### config.mk
export PLATFORM = asap7
export DESIGN_NAME = edge_detect_multi
export DESIGN_NICKNAME = d
export VERILOG_FILES = /design/src/rtl/edge_detect_pkg.sv /design/src/rtl/edge_filter_ch.sv /design/src/rtl/edge_detect_multi.sv
export SDC_FILE = /design/constraint.sdc
export NUM_CORES = 1
export LEC_CHECK = 0
export BUFFER_PORTS_ARGS = -buffer_cell BUFx4_ASAP7_75t_R
export CAP_MARGIN = 10
export CORE_UTILIZATION = 51
export CORNER = TC
export CTS_CLUSTER_DIAMETER = 50
export DETAILED_ROUTE_END_ITERATION = 8
export GPL_TIMING_DRIVEN = 0
export PLACE_DENSITY = 0.83
export SKIP_CTS_REPAIR_TIMING = 1
export SLEW_MARGIN = 0
export SYNTH_ARGS = -nofsm -noshare
export SYNTH_HDL_FRONTEND = slang
export SYNTH_SLANG_ARGS = --single-unit
### constraint.sdc
# times in ps, capacitances in fF
create_clock -name clock -period 700 [get_ports clock]
set_input_delay 140 -clock clock [delete_from_list [all_inputs] [get_ports clock]]
set_output_delay 140 -clock clock [all_outputs]
set_load 3 [all_outputs]
### src/rtl/edge_detect_pkg.sv
// Shared constants and helpers for the multi-channel edge detector.
package edge_detect_pkg;

    localparam logic [1:0] EDGE_OFF  = 2'b00;
    localparam logic [1:0] EDGE_RISE = 2'b01;
    localparam logic [1:0] EDGE_FALL = 2'b10;
    localparam logic [1:0] EDGE_BOTH = 2'b11;

    // Widest channel vector popcount accepts; callers zero-extend into it.
    localparam int unsigned POP_MAX_W = 256;

    function automatic int unsigned popcount(input logic [POP_MAX_W-1:0] v);
        int unsigned c;
        c = 0;
        for (int i = 0; i < POP_MAX_W; i++) begin
            c = c + int'(v[i]);
        end
        return c;
    endfunction

endpackage

### src/rtl/edge_filter_ch.sv
// One channel: synchroniser chain, glitch filter and edge qualification.
module edge_filter_ch
    import edge_detect_pkg::*;
#(
    parameter int SYNC_STAGES   = 2,
    parameter int FILTER_CYCLES = 3
) (
    input  logic       clock,
    input  logic       rst,
    input  logic       prime_i,
    input  logic       din_i,
    input  logic [1:0] mode_i,
    output logic       flag_next_o
);

    localparam int FCW = $clog2(FILTER_CYCLES + 1);

    logic [SYNC_STAGES-1:0] sync_q;
    logic                   filt_q, filt_d;
    logic [FCW-1:0]         cnt_q, cnt_d;
    logic                   s;
    logic                   update;
    logic                   rise_en, fall_en;

    assign s       = sync_q[SYNC_STAGES-1];
    assign update  = !prime_i && (s != filt_q) && (cnt_q == FCW'(FILTER_CYCLES - 1));
    assign rise_en = (mode_i == EDGE_RISE) || (mode_i == EDGE_BOTH);
    assign fall_en = (mode_i == EDGE_FALL) || (mode_i == EDGE_BOTH);

    // Mode is looked at only in the cycle the filtered level actually changes.
    assign flag_next_o = update && (s ? rise_en : fall_en);

    always_comb begin
        filt_d = filt_q;
        cnt_d  = cnt_q;
        if (prime_i) begin
            filt_d = s;
            cnt_d  = '0;
        end else if (s == filt_q) begin
            cnt_d  = '0;
        end else if (update) begin
            filt_d = s;
            cnt_d  = '0;
        end else begin
            cnt_d  = cnt_q + FCW'(1);
        end
    end

    always_ff @(posedge clock) begin
        if (rst) begin
            sync_q <= '0;
            filt_q <= 1'b0;
            cnt_q  <= '0;
        end else begin
            sync_q <= {sync_q[SYNC_STAGES-2:0], din_i};
            filt_q <= filt_d;
            cnt_q  <= cnt_d;
        end
    end

endmodule

### src/rtl/edge_detect_multi.sv
// Multi-channel edge detector: per-channel filters plus shared sticky/irq/event-count state.
module edge_detect_multi
    import edge_detect_pkg::*;
#(
    parameter int CHANNELS      = 8,
    parameter int SYNC_STAGES   = 2,
    parameter int FILTER_CYCLES = 3,
    parameter int CNT_W         = 16
) (
    input  logic                  clock,
    input  logic                  rst,
    input  logic [CHANNELS-1:0]   din,
    input  logic [2*CHANNELS-1:0] mode,
    input  logic [CHANNELS-1:0]   irq_en,
    input  logic [CHANNELS-1:0]   clr,
    input  logic                  cnt_clr,
    output logic [CHANNELS-1:0]   flag,
    output logic [CHANNELS-1:0]   sticky,
    output logic                  irq,
    output logic [CNT_W-1:0]      evt_count
);

    localparam int PRIME_W = $clog2(SYNC_STAGES + 2);
    localparam int SUM_W   = CNT_W + $clog2(CHANNELS + 1) + 1;
    localparam logic [SUM_W-1:0] CNT_MAX = (SUM_W'(1) << CNT_W) - SUM_W'(1);

    logic [PRIME_W-1:0]  prime_q;
    logic [CHANNELS-1:0] flag_next;
    logic [CHANNELS-1:0] flag_q, sticky_q, sticky_d;
    logic                irq_q;
    logic [CNT_W-1:0]    evt_q, evt_d;
    logic [SUM_W-1:0]    pop_w, base_w, sum_w;

    for (genvar i = 0; i < CHANNELS; i++) begin : g_ch
        edge_filter_ch #(
            .SYNC_STAGES   (SYNC_STAGES),
            .FILTER_CYCLES (FILTER_CYCLES)
        ) u_ch (
            .clock       (clock),
            .rst         (rst),
            .prime_i     (prime_q != '0),
            .din_i       (din[i]),
            .mode_i      (mode[2*i+1:2*i]),
            .flag_next_o (flag_next[i])
        );
    end

    // Set beats clear so an edge landing on the clear cycle is never lost.
    assign sticky_d = (sticky_q & ~clr) | flag_next;

    always_comb begin
        pop_w  = SUM_W'(popcount(POP_MAX_W'(flag_next)));
        base_w = cnt_clr ? '0 : SUM_W'(evt_q);
        sum_w  = base_w + pop_w;
        evt_d  = (sum_w > CNT_MAX) ? CNT_MAX[CNT_W-1:0] : sum_w[CNT_W-1:0];
    end

    always_ff @(posedge clock) begin
        if (rst) begin
            prime_q  <= PRIME_W'(SYNC_STAGES + 1);
            flag_q   <= '0;
            sticky_q <= '0;
            irq_q    <= 1'b0;
            evt_q    <= '0;
        end else begin
            if (prime_q != '0) prime_q <= prime_q - PRIME_W'(1);
            flag_q   <= flag_next;
            sticky_q <= sticky_d;
            irq_q    <= |(sticky_q & irq_en);
            evt_q    <= evt_d;
        end
    end

    assign flag      = flag_q;
    assign sticky    = sticky_q;
    assign irq       = irq_q;
    assign evt_count = evt_q;

endmodule

==> impl_summary.txt, run 1 <==
----------------------------------------------------
[Pwr]
  Worst supply voltage drop on vdd ... 1.46 mV
  Combinational Power Share ... 0.087
  Reported leakage power ... 0.0643 uW
  Proportion of power drawn by the clock network ... 0.346
  Reg power frac ... 0.567
  Net switching power of the design ... 57.1 uW
  Fraction of power spent switching nets ... 0.249
  Power density over the cells ... 3580 mW/mm^2
  P_int ... 173 uW

[STA]
  Max-slew violations ... 0
  Final worst path period need ... 668 ps
  Final Hold Viols ... 0
  Post-route clock period utilization ... 0.954
  Setup repair after global routing missed its margin ... no
  Maximum clock rate ... 1500 MHz
  Slew of the pin with the lowest slew margin ... 76.3 ps
  Worst hold slack across all endpoints ... 46.6 ps
  Final Skew ... 7.43 ps
  Relative slew slack ... 0.762
  Number of setup violations in the final report ... 0

[Finish]
  Highest-count cells in the layout ignoring fill and taps ... DFFHQNx1_ASAP7_75t_R (75), INVx1_ASAP7_75t_R (74), BUFx4_ASAP7_75t_R (73)
  Filler instances ... 507
  Count of non-filler cells in the finished layout ... 567
  Final standard cell area without fillers ... 64.1 um^2
  # nets final ... 536
  Proportion of layout cells with a drive suffix above 1 ... 0.389
  Count of inserted antenna diode cells ... 0
  Area taken by flip-flops and latches ... 21.9 um^2
  Most frequent standard cell in the layout excluding fill and tap cells ... DFFHQNx1_ASAP7_75t_R
  Area used by multi-input combinational logic ... 25.6 um^2
  Area Growth Syn to Fin ... 23.1%

[Floorplanning]
  Number of placement rows ... 37
  Initial Utilization ... 0.519
  Placeable core region ... 100 um^2
  Die footprint ... 146 um^2
  Die Height ... 12.1 um
  Number of ports placed on the die boundary ... 76
  Die Span X ... 12.1 um

[Critical path]
  Worst path max stage delay ... 72 ps
  Critical path required time ... 749 ps
  Startpoint kind of the worst setup timing path ... flop
  Kind of capture point of the worst setup path ... flop
  Setup slack of the worst register-to-register path ... 32 ps
  Startpoint-to-endpoint class of the critical path ... flop to flop
  Critical Path AT ... 717 ps
  Cell chain of the critical path ... AND2x2, AND3x1, OA21x2, FAx1, INVx1, FAx1, INVx1, FAx1, INVx1, FAx1, FAx1, INVx1, OA33x2, OR2x6, OR4x2, BUFx6f, AOI21x1
  Cell with the biggest individual delay on the critical path ... DFFHQNx1_ASAP7_75t_R
  Cell repeated most along the worst path ... FAx1_ASAP7_75t_R
  Critical Path Fanout Max ... 10

[Synthesis]
  Cell taking the most area after synthesis ... DFFHQNx1_ASAP7_75t_R
  Fraction of registers with async set/reset ... 0
  Proportion of synthesized chip area in sequential cells ... 0.420
  Synth top area cells ... DFFHQNx1_ASAP7_75t_R (42%), INVx1_ASAP7_75t_R (6.2%), NOR2x1_ASAP7_75t_R (5.7%), AND3x1_ASAP7_75t_R (4.2%), OA21x2_ASAP7_75t_R (3.9%)
  Synthesized instance count ... 402
  Net Count, Synth ... 450
  Main flop type after synthesis ... DFFHQNx1_ASAP7_75t_R
  Register bit total from synthesis ... 75
  Mean instance size in the synthesized netlist ... 0.130 um^2
  Area share of the largest cell type after synthesis ... 0.420
  Post-synthesis cell area ... 52.1 um^2
  Synth warn ... 1
  Cell variety after synth ... 32

[Placed design]
  Port Buf Inserts ... 73
  Detail Placement HPWL ... 743 um
  Number of cells after detailed placement ... 549
  Post-detailed-placement cell area ... 62.3 um^2
  Placer's final routability congestion estimate ... 0.530

[Routing]
  Pre-Repair DR Iteration Count ... 3
  Via-per-instance ratio ... 6.28
  Wirelength per Cell ... 1.69 um
  Total routed wirelength ... 959 um
  Total via count after detailed routing ... 3558
  Initial DRC Count ... 96
  Detailed-route DRC error count ... 0
  Antenna viol nets, final ... 0

[Status]
  Run status ... finished, final reports clean

[CTS]
  Count of H-tree levels built during CTS ... 3
  Clock insertion delay at the later pin of the skew report ... 67 ps
  TritonCTS clock tree ... built
  Root buffer cell ... BUFx2_ASAP7_75t_R
  Clock-pin slew on the worst setup and hold paths ... 38 ps
  Largest buffer count on any clock path ... 2
  Clock sinks ... 75
  Num CTS Buffers ... 9

[Global route]
  Number of global-route vias before repair ... 3505
  Maximum number of pins on one net before global-route repair ... 14
  First-pass GRT wire length ... 1590 um
  GR Util All Layers ... 0.0838
  Remaining Overflow, GRT ... 0

[Hold path]
  Hold Crit Class ... flop to flop

[Job]
  Max-cap viol count ... 0

----------------------------------------------------
[flip-flops by register name, summed over array words and instances (netlist names)]
register	flops
prime_q	2
g_ch.u_ch.sync_q	16
flag	8
g_ch.u_ch.filt_q	8
sticky	8
g_ch.u_ch.cnt_q	16
evt_count	16
irq	1
[path summary, 6_finish.rpt]
kind | startpoint | to | cells after the start
max reg2reg | prime_q[0]$_SDFFE_PP1P_ | evt_count[10]$_SDFF_PP0_ | 17
max | prime_q[0]$_SDFFE_PP1P_ | evt_count[10]$_SDFF_PP0_ | 17
min | g_ch[3].u_ch.sync_q[0]$_SDFF_PP0_ | g_ch[3].u_ch.sync_q[1]$_SDFF_PP0_ | 1
min reg2reg | g_ch[3].u_ch.sync_q[0]$_SDFF_PP0_ | g_ch[3].u_ch.sync_q[1]$_SDFF_PP0_ | 1
[area by class of cell]
type                            count  share of cell area
Multi-Input combinational cell    237               0.399
Sequential cell                    75               0.341
Timing Repair Buffer               75               0.119
Inverter                           75              0.0514
Tap cell                           74              0.0337
Buffer                             15              0.0305
Clock buffer                       13              0.0202
Clock inverter                      3             0.00500
[power by group through the flow]
stage	clock network [uW]	logic [uW]	registers [uW]
final	79.4	20.0	130
after global routing	84.5	20.9	130
after CTS	80.5	20.1	130
after detailed placement	0	20.0	136
after global placement	0	19.7	136
after floorplan	0	12.2	136
[metrics by stage]
stage                     setup slack [ps]  power [uW]  utilization  setup TNS [ps]
after floorplan                       2.13         148            -               0
after global placement               -39.3         156        0.621            -536
after detailed placement             -43.9         156        0.621            -598
after CTS                             2.69         231        0.637               0
after global routing                  4.92         236        0.639               0
final                                 32.0         230        0.639               0
[per-layer routing]
layer	share of wire	routed length, um	up-vias	global-route usage
M4	0.082	79	45	0.0297
M7	0	0	-	0
M2	0.39	378	1868	0.184
M1	-	-	1478	-
M3	0.47	455	167	0.163
M5	0.047	45	0	0.0341
M6	0	0	0	0
[synth_stat cells, types with 4 or more instances]
library cell	count
AND2x2_ASAP7_75t_R	21
BUFx2_ASAP7_75t_R	11
BUFx6f_ASAP7_75t_R	4
NAND2x1_ASAP7_75t_R	14
FAx1_ASAP7_75t_R	5
AND3x1_ASAP7_75t_R	25
OA211x2_ASAP7_75t_R	10
AND4x1_ASAP7_75t_R	17
INVx1_ASAP7_75t_R	74
DFFHQNx1_ASAP7_75t_R	75
XOR2x2_ASAP7_75t_R	12
OAI21x1_ASAP7_75t_R	5
OA21x2_ASAP7_75t_R	20
XNOR2x2_ASAP7_75t_R	9
AOI21x1_ASAP7_75t_R	11
OR4x1_ASAP7_75t_R	7
NOR2x1_ASAP7_75t_R	34
OR2x2_ASAP7_75t_R	5
OR3x1_ASAP7_75t_R	10
AO21x1_ASAP7_75t_R	11
[worst max-delay path, delay by kind of cell (launching register included)]
kind	cells	cell delay [ps]
DFF	1	72
AOI/OAI and AO/OA	3	85
adders and majority gates	5	233
buffers and inverters	5	100
and+or+nand+nor	4	155
[logic make-up (layout without fill, tap and decap cells)]
family                   Yosys count  count (layout)  synth area share
AND/OR/NAND/NOR                  138             138             0.243
buffers and inverters             90             181            0.0899
flip-flops                        75              75             0.420
AO/OA/AOI/OAI                     73              73             0.163
XOR/XNOR                          21              21            0.0647
adder cells (fa/ha/maj)            5               5            0.0196
Power figures use the tool's default switching activity.
==> run 2: changes to the inputs <==
--- a/config.mk
+++ b/config.mk
@@ -12,7 +12,7 @@
 export CTS_CLUSTER_DIAMETER = 50
 export DETAILED_ROUTE_END_ITERATION = 8
 export GPL_TIMING_DRIVEN = 0
-export PLACE_DENSITY = 0.83
+export PLACE_DENSITY = 0.78
 export SKIP_CTS_REPAIR_TIMING = 1
 export SLEW_MARGIN = 0
 export SYNTH_ARGS = -nofsm -noshare
==> impl_summary.txt, run 2 (synthesis gave the netlist of run 1 again) <==
----------------------------------------------------
[Routing]
  Detailed-route DRC error count ... 0 (unchanged)
  Wirelength per Cell ... 1.67 um (was 1.69 um)
  Antenna viol nets, final ... 0 (unchanged)
  Via-per-instance ratio ... 6.33 (was 6.28)
  Initial DRC Count ... 65 (was 96)
  Total routed wirelength ... 944 um (was 959 um)
  Pre-Repair DR Iteration Count ... 4 (was 3)
  Total via count after detailed routing ... 3580 (was 3558)

[CTS]
  TritonCTS clock tree ... built (unchanged)
  Clock sinks ... 75 (unchanged)
  Num CTS Buffers ... 9 (unchanged)
  Root buffer cell ... BUFx2_ASAP7_75t_R (unchanged)
  Clock-pin slew on the worst setup and hold paths ... 43 ps (was 38 ps)
  Largest buffer count on any clock path ... 2 (unchanged)
  Count of H-tree levels built during CTS ... 3 (unchanged)
  Clock insertion delay at the later pin of the skew report ... 67 ps (about the same)

[Floorplanning]
  Die Height ... 12.1 um (unchanged)
  Die footprint ... 146 um^2 (unchanged)
  Die Span X ... 12.1 um (unchanged)
  Number of placement rows ... 37 (unchanged)
  Initial Utilization ... 0.519 (unchanged)
  Placeable core region ... 100 um^2 (unchanged)
  Number of ports placed on the die boundary ... 76 (unchanged)

[Placed design]
  Port Buf Inserts ... 73 (unchanged)
  Post-detailed-placement cell area ... 62.3 um^2 (unchanged)
  Placer's final routability congestion estimate ... 0.531 (was 0.530)
  Detail Placement HPWL ... 729 um (was 743 um)

[STA]
  Relative slew slack ... 0.766 (was 0.762)
  Post-route clock period utilization ... 0.930 (was 0.954)
  Final worst path period need ... 651 ps (was 668 ps)
  Final Hold Viols ... 0 (unchanged)
  Final Skew ... 7.95 ps (was 7.43 ps)
  Slew of the pin with the lowest slew margin ... 74.9 ps (was 76.3 ps)
  Maximum clock rate ... 1540 MHz (was 1500 MHz)
  Number of setup violations in the final report ... 0 (unchanged)
  Setup repair after global routing missed its margin ... no (unchanged)
  Worst hold slack across all endpoints ... 41.3 ps (was 46.6 ps)
  Max-slew violations ... 0 (unchanged)
  Total Negative Setup Slacks ... 0 ps (unchanged)

[Critical path]
  Startpoint-to-endpoint class of the critical path ... flop to flop (unchanged)
  Critical path required time ... 749 ps (about the same)
  Startpoint kind of the worst setup timing path ... flop (unchanged)
  Kind of capture point of the worst setup path ... flop (unchanged)
  Critical Path AT ... 700 ps (was 717 ps)
  Critical Path Fanout Max ... 10 (unchanged)

[Finish]
  Area Growth Syn to Fin ... 23.0% (was 23.1%)
  Most frequent standard cell in the layout excluding fill and tap cells ... DFFHQNx1_ASAP7_75t_R (unchanged)
  Final standard cell area without fillers ... 64.0 um^2 (was 64.1 um^2)
  Count of inserted antenna diode cells ... 0 (unchanged)
  # nets final ... 535 (was 536)
  Highest-count cells in the layout ignoring fill and taps ... DFFHQNx1_ASAP7_75t_R (75), INVx1_ASAP7_75t_R (74), BUFx4_ASAP7_75t_R (73) (unchanged)
  Proportion of layout cells with a drive suffix above 1 ... 0.388 (was 0.389)
  Util after Layout ... 0.638 (was 0.639)

[Pwr]
  Worst supply voltage drop on vdd ... 1.57 mV (was 1.46 mV)
  Power density over the cells ... 3610 mW/mm^2 (was 3580 mW/mm^2)
  Reported leakage power ... 0.0641 uW (was 0.0643 uW)

[Global route]
  First-pass GRT wire length ... 1550 um (was 1590 um)
  Maximum number of pins on one net before global-route repair ... 14 (unchanged)
  GR Util All Layers ... 0.0817 (was 0.0838)
  Remaining Overflow, GRT ... 0 (unchanged)
  Number of global-route vias before repair ... 3464 (was 3505)

[Job]
  Max-cap viol count ... 0 (unchanged)

[Hold path]
  Hold Crit Class ... flop to flop (unchanged)

[Status]
  Run status ... finished, final reports clean (unchanged)

----------------------------------------------------
-- run 2: changes by cell type in the layout (fill, tap and decap cells not counted), sizes merged --
cell,delta
BUF,-2
INV,+1
-- run 2: per-layer routing --
layer | global-route usage | wire length, um | vias up
M1 | - | - | 1475
M5 | 0.0321 | 37 | 0
M3 | 0.151 | 422 | 184
M7 | 0 | 0 | -
M6 | 0 | 0 | 0
M4 | 0.0295 | 102 | 38
M2 | 0.190 | 383 | 1883
-- run 2: final timing paths --
kind	from	to	slack, ps	cells past startpoint
worst max-delay path	prime_q[0]$_SDFFE_PP1P_	evt_count[0]$_SDFF_PP0_	49	17
worst min-delay path	g_ch[2].u_ch.sync_q[0]$_SDFF_PP0_	g_ch[2].u_ch.sync_q[1]$_SDFF_PP0_	41	1
worst max register to register	prime_q[0]$_SDFFE_PP1P_	evt_count[0]$_SDFF_PP0_	49	17
worst min register to register	g_ch[2].u_ch.sync_q[0]$_SDFF_PP0_	g_ch[2].u_ch.sync_q[1]$_SDFF_PP0_	41	1
-- run 2: final cells by class --
class                           count  area [um^2]
Tap cell                           74         2.16
Clock buffer                       12         1.28
Buffer                             15         1.95
Multi-Input combinational cell    237         25.6
Fill cell                         519         36.3
Timing Repair Buffer               74         7.54
Sequential cell                    75         21.9
Clock inverter                      4        0.365
Inverter                           75         3.30
-- run 2: metrics by stage --
step           instances  worst slack (ps)  power, uW
2_1_floorplan        402              2.13        148
6_report             566              48.8        231
3_3_place_gp         549             -40.4        156
5_1_grt              566              19.6        238
3_5_place_dp         549             -38.7        156
4_1_cts              565              8.68        232
-- run 2: critical path: stages (launching register included) --
cell                  delay (ps)
DFFHQNx1_ASAP7_75t_R          71
AND2x2_ASAP7_75t_R            44
AND3x1_ASAP7_75t_R            29
OA21x2_ASAP7_75t_R            29
FAx1_ASAP7_75t_R              50
INVx1_ASAP7_75t_R             19
FAx1_ASAP7_75t_R              38
INVx1_ASAP7_75t_R             17
FAx1_ASAP7_75t_R              59
INVx1_ASAP7_75t_R             18
FAx1_ASAP7_75t_R              32
FAx1_ASAP7_75t_R              44
INVx1_ASAP7_75t_R             15
OA33x2_ASAP7_75t_R            41
OR2x6_ASAP7_75t_R             30
OR4x2_ASAP7_75t_R             51
BUFx6f_ASAP7_75t_R            30
AOI21x1_ASAP7_75t_R           14
-- run 2: report_power, final --
part	leakage (uW)	internal, uW	switching (uW)
Sequential	0.0166	128	2.26
Combinational	0.0456	11.7	8.13
Clock	0.00197	34.1	47.1
==> run 3: changes to the inputs <==
==> constraint.sdc (replaced) <==
# times in ps, capacitances in fF
create_clock -name clock -period 700 [get_ports clock]
set_input_delay 105 -clock clock [delete_from_list [all_inputs] [get_ports clock]]
set_output_delay 105 -clock clock [all_outputs]
set_load 3 [all_outputs]
==> impl_summary.txt, run 3 (synthesis gave the netlist of run 1 again) <==
----------------------------------------------------
[Finish]
  Most frequent standard cell in the layout excluding fill and tap cells ... DFFHQNx1_ASAP7_75t_R (unchanged)
  Filler instances ... 515 (was 519)
  Highest-count cells in the layout ignoring fill and taps ... DFFHQNx1_ASAP7_75t_R (75), INVx1_ASAP7_75t_R (74), BUFx4_ASAP7_75t_R (73) (unchanged)
  # nets final ... 535 (unchanged)
  Count of inserted antenna diode cells ... 0 (unchanged)
  Area Growth Syn to Fin ... 22.1% (was 23.0%)
  Final standard cell area without fillers ... 63.6 um^2 (was 64.0 um^2)
  Proportion of layout cells with a drive suffix above 1 ... 0.386 (was 0.388)

[Critical path]
  Cell repeated most along the worst path ... FAx1_ASAP7_75t_R (unchanged)
  Worst setup path startpoint ... prime_q[0]$_SDFFE_PP1P_ (unchanged)
  R2R depth ... 17 (unchanged)
  Cell chain of the critical path ... AND2x2, AND3x1, OA21x2, FAx1, INVx1, FAx1, INVx1, FAx1, INVx1, FAx1, FAx1, INVx1, OA33x2, OR2x6, OR4x2, BUFx6f, AOI21x1 (unchanged)
  Startpoint kind of the worst setup timing path ... flop (unchanged)
  Worst flop-to-flop path startpoint ... prime_q[0]$_SDFFE_PP1P_ (unchanged)
  Critical path required time ... 749 ps (about the same)
  Worst path max stage delay ... 72 ps (was 71 ps)
  Kind of capture point of the worst setup path ... flop (unchanged)
  FF-to-FF End ... evt_count[10]$_SDFF_PP0_ (was evt_count[0]$_SDFF_PP0_)
  Cell with the biggest individual delay on the critical path ... DFFHQNx1_ASAP7_75t_R (unchanged)
  Critical path capture point ... evt_count[10]$_SDFF_PP0_ (was evt_count[0]$_SDFF_PP0_)
  Setup slack of the worst register-to-register path ... 38 ps (was 49 ps)
  Startpoint-to-endpoint class of the critical path ... flop to flop (unchanged)
  Count of buffer and inverter cells on the critical path ... 5 (unchanged)
  Cell type group with the largest total delay on the critical path ... adder cells (unchanged)
  Critical Path AT ... 710 ps (was 700 ps)
  Critical Path Fanout Max ... 10 (unchanged)
  Logic depth of the worst setup path including buffers ... 17 (unchanged)

[Pwr]
  Combinational Power Share ... 0.083 (was 0.086)
  Total power consumption of the routed design ... 231 uW (about the same)
  Reported leakage power ... 0.0633 uW (was 0.0641 uW)
  Fraction of power spent switching nets ... 0.246 (was 0.249)
  P_int ... 174 uW (about the same)
  Net switching power of the design ... 56.7 uW (was 57.5 uW)
  Worst supply voltage drop on vdd ... 1.30 mV (was 1.57 mV)
  Power density over the cells ... 3630 mW/mm^2 (was 3610 mW/mm^2)
  Reg power frac ... 0.564 (was 0.563)
  Proportion of power drawn by the clock network ... 0.353 (was 0.351)

[STA]
  Setup repair after global routing missed its margin ... no (unchanged)
  Final Skew ... 6.18 ps (was 7.95 ps)
  Slew of the pin with the lowest slew margin ... 74.2 ps (was 74.9 ps)
  Final worst path period need ... 662 ps (was 651 ps)
  Final Hold Viols ... 0 (unchanged)
  Max-slew violations ... 0 (unchanged)
  Relative slew slack ... 0.768 (was 0.766)
  Post-route clock period utilization ... 0.945 (was 0.930)
  Number of setup violations in the final report ... 0 (unchanged)
  Worst hold slack across all endpoints ... 43.1 ps (was 41.3 ps)
  Maximum clock rate ... 1510 MHz (was 1540 MHz)
  Worst-case setup margin in the final layout ... 38.5 ps (was 48.8 ps)

[Status]
  Run status ... finished, final reports clean (unchanged)

[CTS]
  Largest buffer count on any clock path ... 2 (unchanged)
  Clock sinks ... 75 (unchanged)
  TritonCTS clock tree ... built (unchanged)
  Root buffer cell ... BUFx2_ASAP7_75t_R (unchanged)
  Count of H-tree levels built during CTS ... 3 (unchanged)
  Num CTS Buffers ... 9 (unchanged)
  Clock insertion delay at the later pin of the skew report ... 66 ps (was 67 ps)
  Clock-pin slew on the worst setup and hold paths ... 40 ps (was 43 ps)

[Floorplanning]
  Placeable core region ... 100 um^2 (unchanged)
  Number of placement rows ... 37 (unchanged)
  Die Height ... 12.1 um (unchanged)
  Number of ports placed on the die boundary ... 76 (unchanged)
  Die footprint ... 146 um^2 (unchanged)
  Die Span X ... 12.1 um (unchanged)
  Initial Utilization ... 0.519 (unchanged)

[Routing]
  Via-per-instance ratio ... 6.31 (was 6.33)
  M3 wire len ... 433 um (was 422 um)
  Wirelength per Cell ... 1.67 um (about the same)
  Pre-Repair DR Iteration Count ... 3 (was 4)
  M2 layer wirelength in the final routing ... 390 um (was 383 um)
  Antenna viol nets, final ... 0 (unchanged)
  DR WL M4 ... 88 um (was 102 um)
  Total via count after detailed routing ... 3571 (was 3580)
  Detailed-route DRC error count ... 0 (unchanged)
  Initial DRC Count ... 83 (was 65)
  Total routed wirelength ... 946 um (was 944 um)

[Placed design]
  Detail Placement HPWL ... 735 um (was 729 um)
  Port Buf Inserts ... 73 (unchanged)
  Placer's final routability congestion estimate ... 0.529 (was 0.531)
  DP Worst Slack ... -42.9 ps (was -38.7 ps)
  Post-detailed-placement cell area ... 61.8 um^2 (was 62.3 um^2)

[Job]
  Max-cap viol count ... 0 (unchanged)

[Global route]
  GR Util All Layers ... 0.0836 (was 0.0817)
  Maximum number of pins on one net before global-route repair ... 14 (unchanged)
  First-pass GRT wire length ... 1610 um (was 1550 um)
  Number of global-route vias before repair ... 3540 (was 3464)
  Remaining Overflow, GRT ... 0 (unchanged)

[Hold path]
  Hold Crit Class ... flop to flop (unchanged)
  HP Start ... g_ch[2].u_ch.sync_q[0]$_SDFF_PP0_ (unchanged)

----------------------------------------------------
-- run 3: cell types whose count changed in the layout (fill, tap and decap cells not counted) --
| cell | previous run | this run |
|---|---|---|
| NOR2x2_ASAP7_75t_R | 1 | 0 |
| NOR2x1_ASAP7_75t_R | 33 | 34 |
| BUFx4f_ASAP7_75t_R | 1 | 0 |
| INVx5_ASAP7_75t_R | 1 | 2 |
| BUFx10_ASAP7_75t_R | 0 | 3 |
| BUFx2_ASAP7_75t_R | 18 | 19 |
| BUFx6f_ASAP7_75t_R | 4 | 6 |
| INVx3_ASAP7_75t_R | 2 | 0 |
| BUFx24_ASAP7_75t_R | 1 | 0 |
| BUFx12f_ASAP7_75t_R | 3 | 0 |
-- run 3: worst min-delay path by stage --
| stage | end | slack (ps) | cells after the start |
|---|---|---|---|
| after global routing | g_ch[2].u_ch.sync_q[1]$_SDFF_PP0_ | 46 | 1 |
| final | g_ch[2].u_ch.sync_q[1]$_SDFF_PP0_ | 43 | 1 |
| after CTS | g_ch[2].u_ch.sync_q[1]$_SDFF_PP0_ | 43 | 1 |
| after floorplan | g_ch[0].u_ch.sync_q[1]$_SDFF_PP0_ | 49 | 1 |
| after detailed placement | g_ch[5].u_ch.sync_q[1]$_SDFF_PP0_ | 49 | 1 |
| after global placement | g_ch[5].u_ch.sync_q[1]$_SDFF_PP0_ | 49 | 1 |
-- run 3: area by class of cell --
class,instances,area [um^2],share of cell area
Sequential cell,75,21.9,0.344
Multi-Input combinational cell,237,25.5,0.401
Tap cell,74,2.16,0.0339
Inverter,75,3.30,0.0518
Clock inverter,3,0.321,0.00505
Buffer,15,1.53,0.0241
Clock buffer,13,1.34,0.0211
Timing Repair Buffer,74,7.54,0.119
-- run 3: power groups by stage --
| stage | clock [uW] | sequential (uW) | combinational [uW] |
|---|---|---|---|
| after floorplan | 0 | 136 | 11.4 |
| after global placement | 0 | 136 | 19.0 |
| after detailed placement | 0 | 136 | 19.1 |
| after CTS | 82.4 | 130 | 19.2 |
| after global routing | 86.4 | 130 | 20.1 |
| final | 81.5 | 130 | 19.1 |
-- run 3: per-stage QoR --
| step | setup TNS, ps | cells | util |
|---|---|---|---|
| floorplan | 0 | 402 | - |
| global placement | -571 | 549 | 0.616 |
| detailed placement | -574 | 549 | 0.616 |
| CTS | 0 | 565 | 0.633 |
| global route | 0 | 566 | 0.634 |
| finish | 0 | 566 | 0.634 |
-- run 3: routing by layer --
| layer | vias to the layer above | share of wire | track usage |
|---|---|---|---|
| M6 | 0 | 0 | 0 |
| M3 | 183 | 0.46 | 0.159 |
| M4 | 34 | 0.093 | 0.0284 |
| M7 | - | 0 | 0 |
| M2 | 1878 | 0.41 | 0.191 |
| M5 | 0 | 0.036 | 0.0324 |
| M1 | 1476 | - | - |
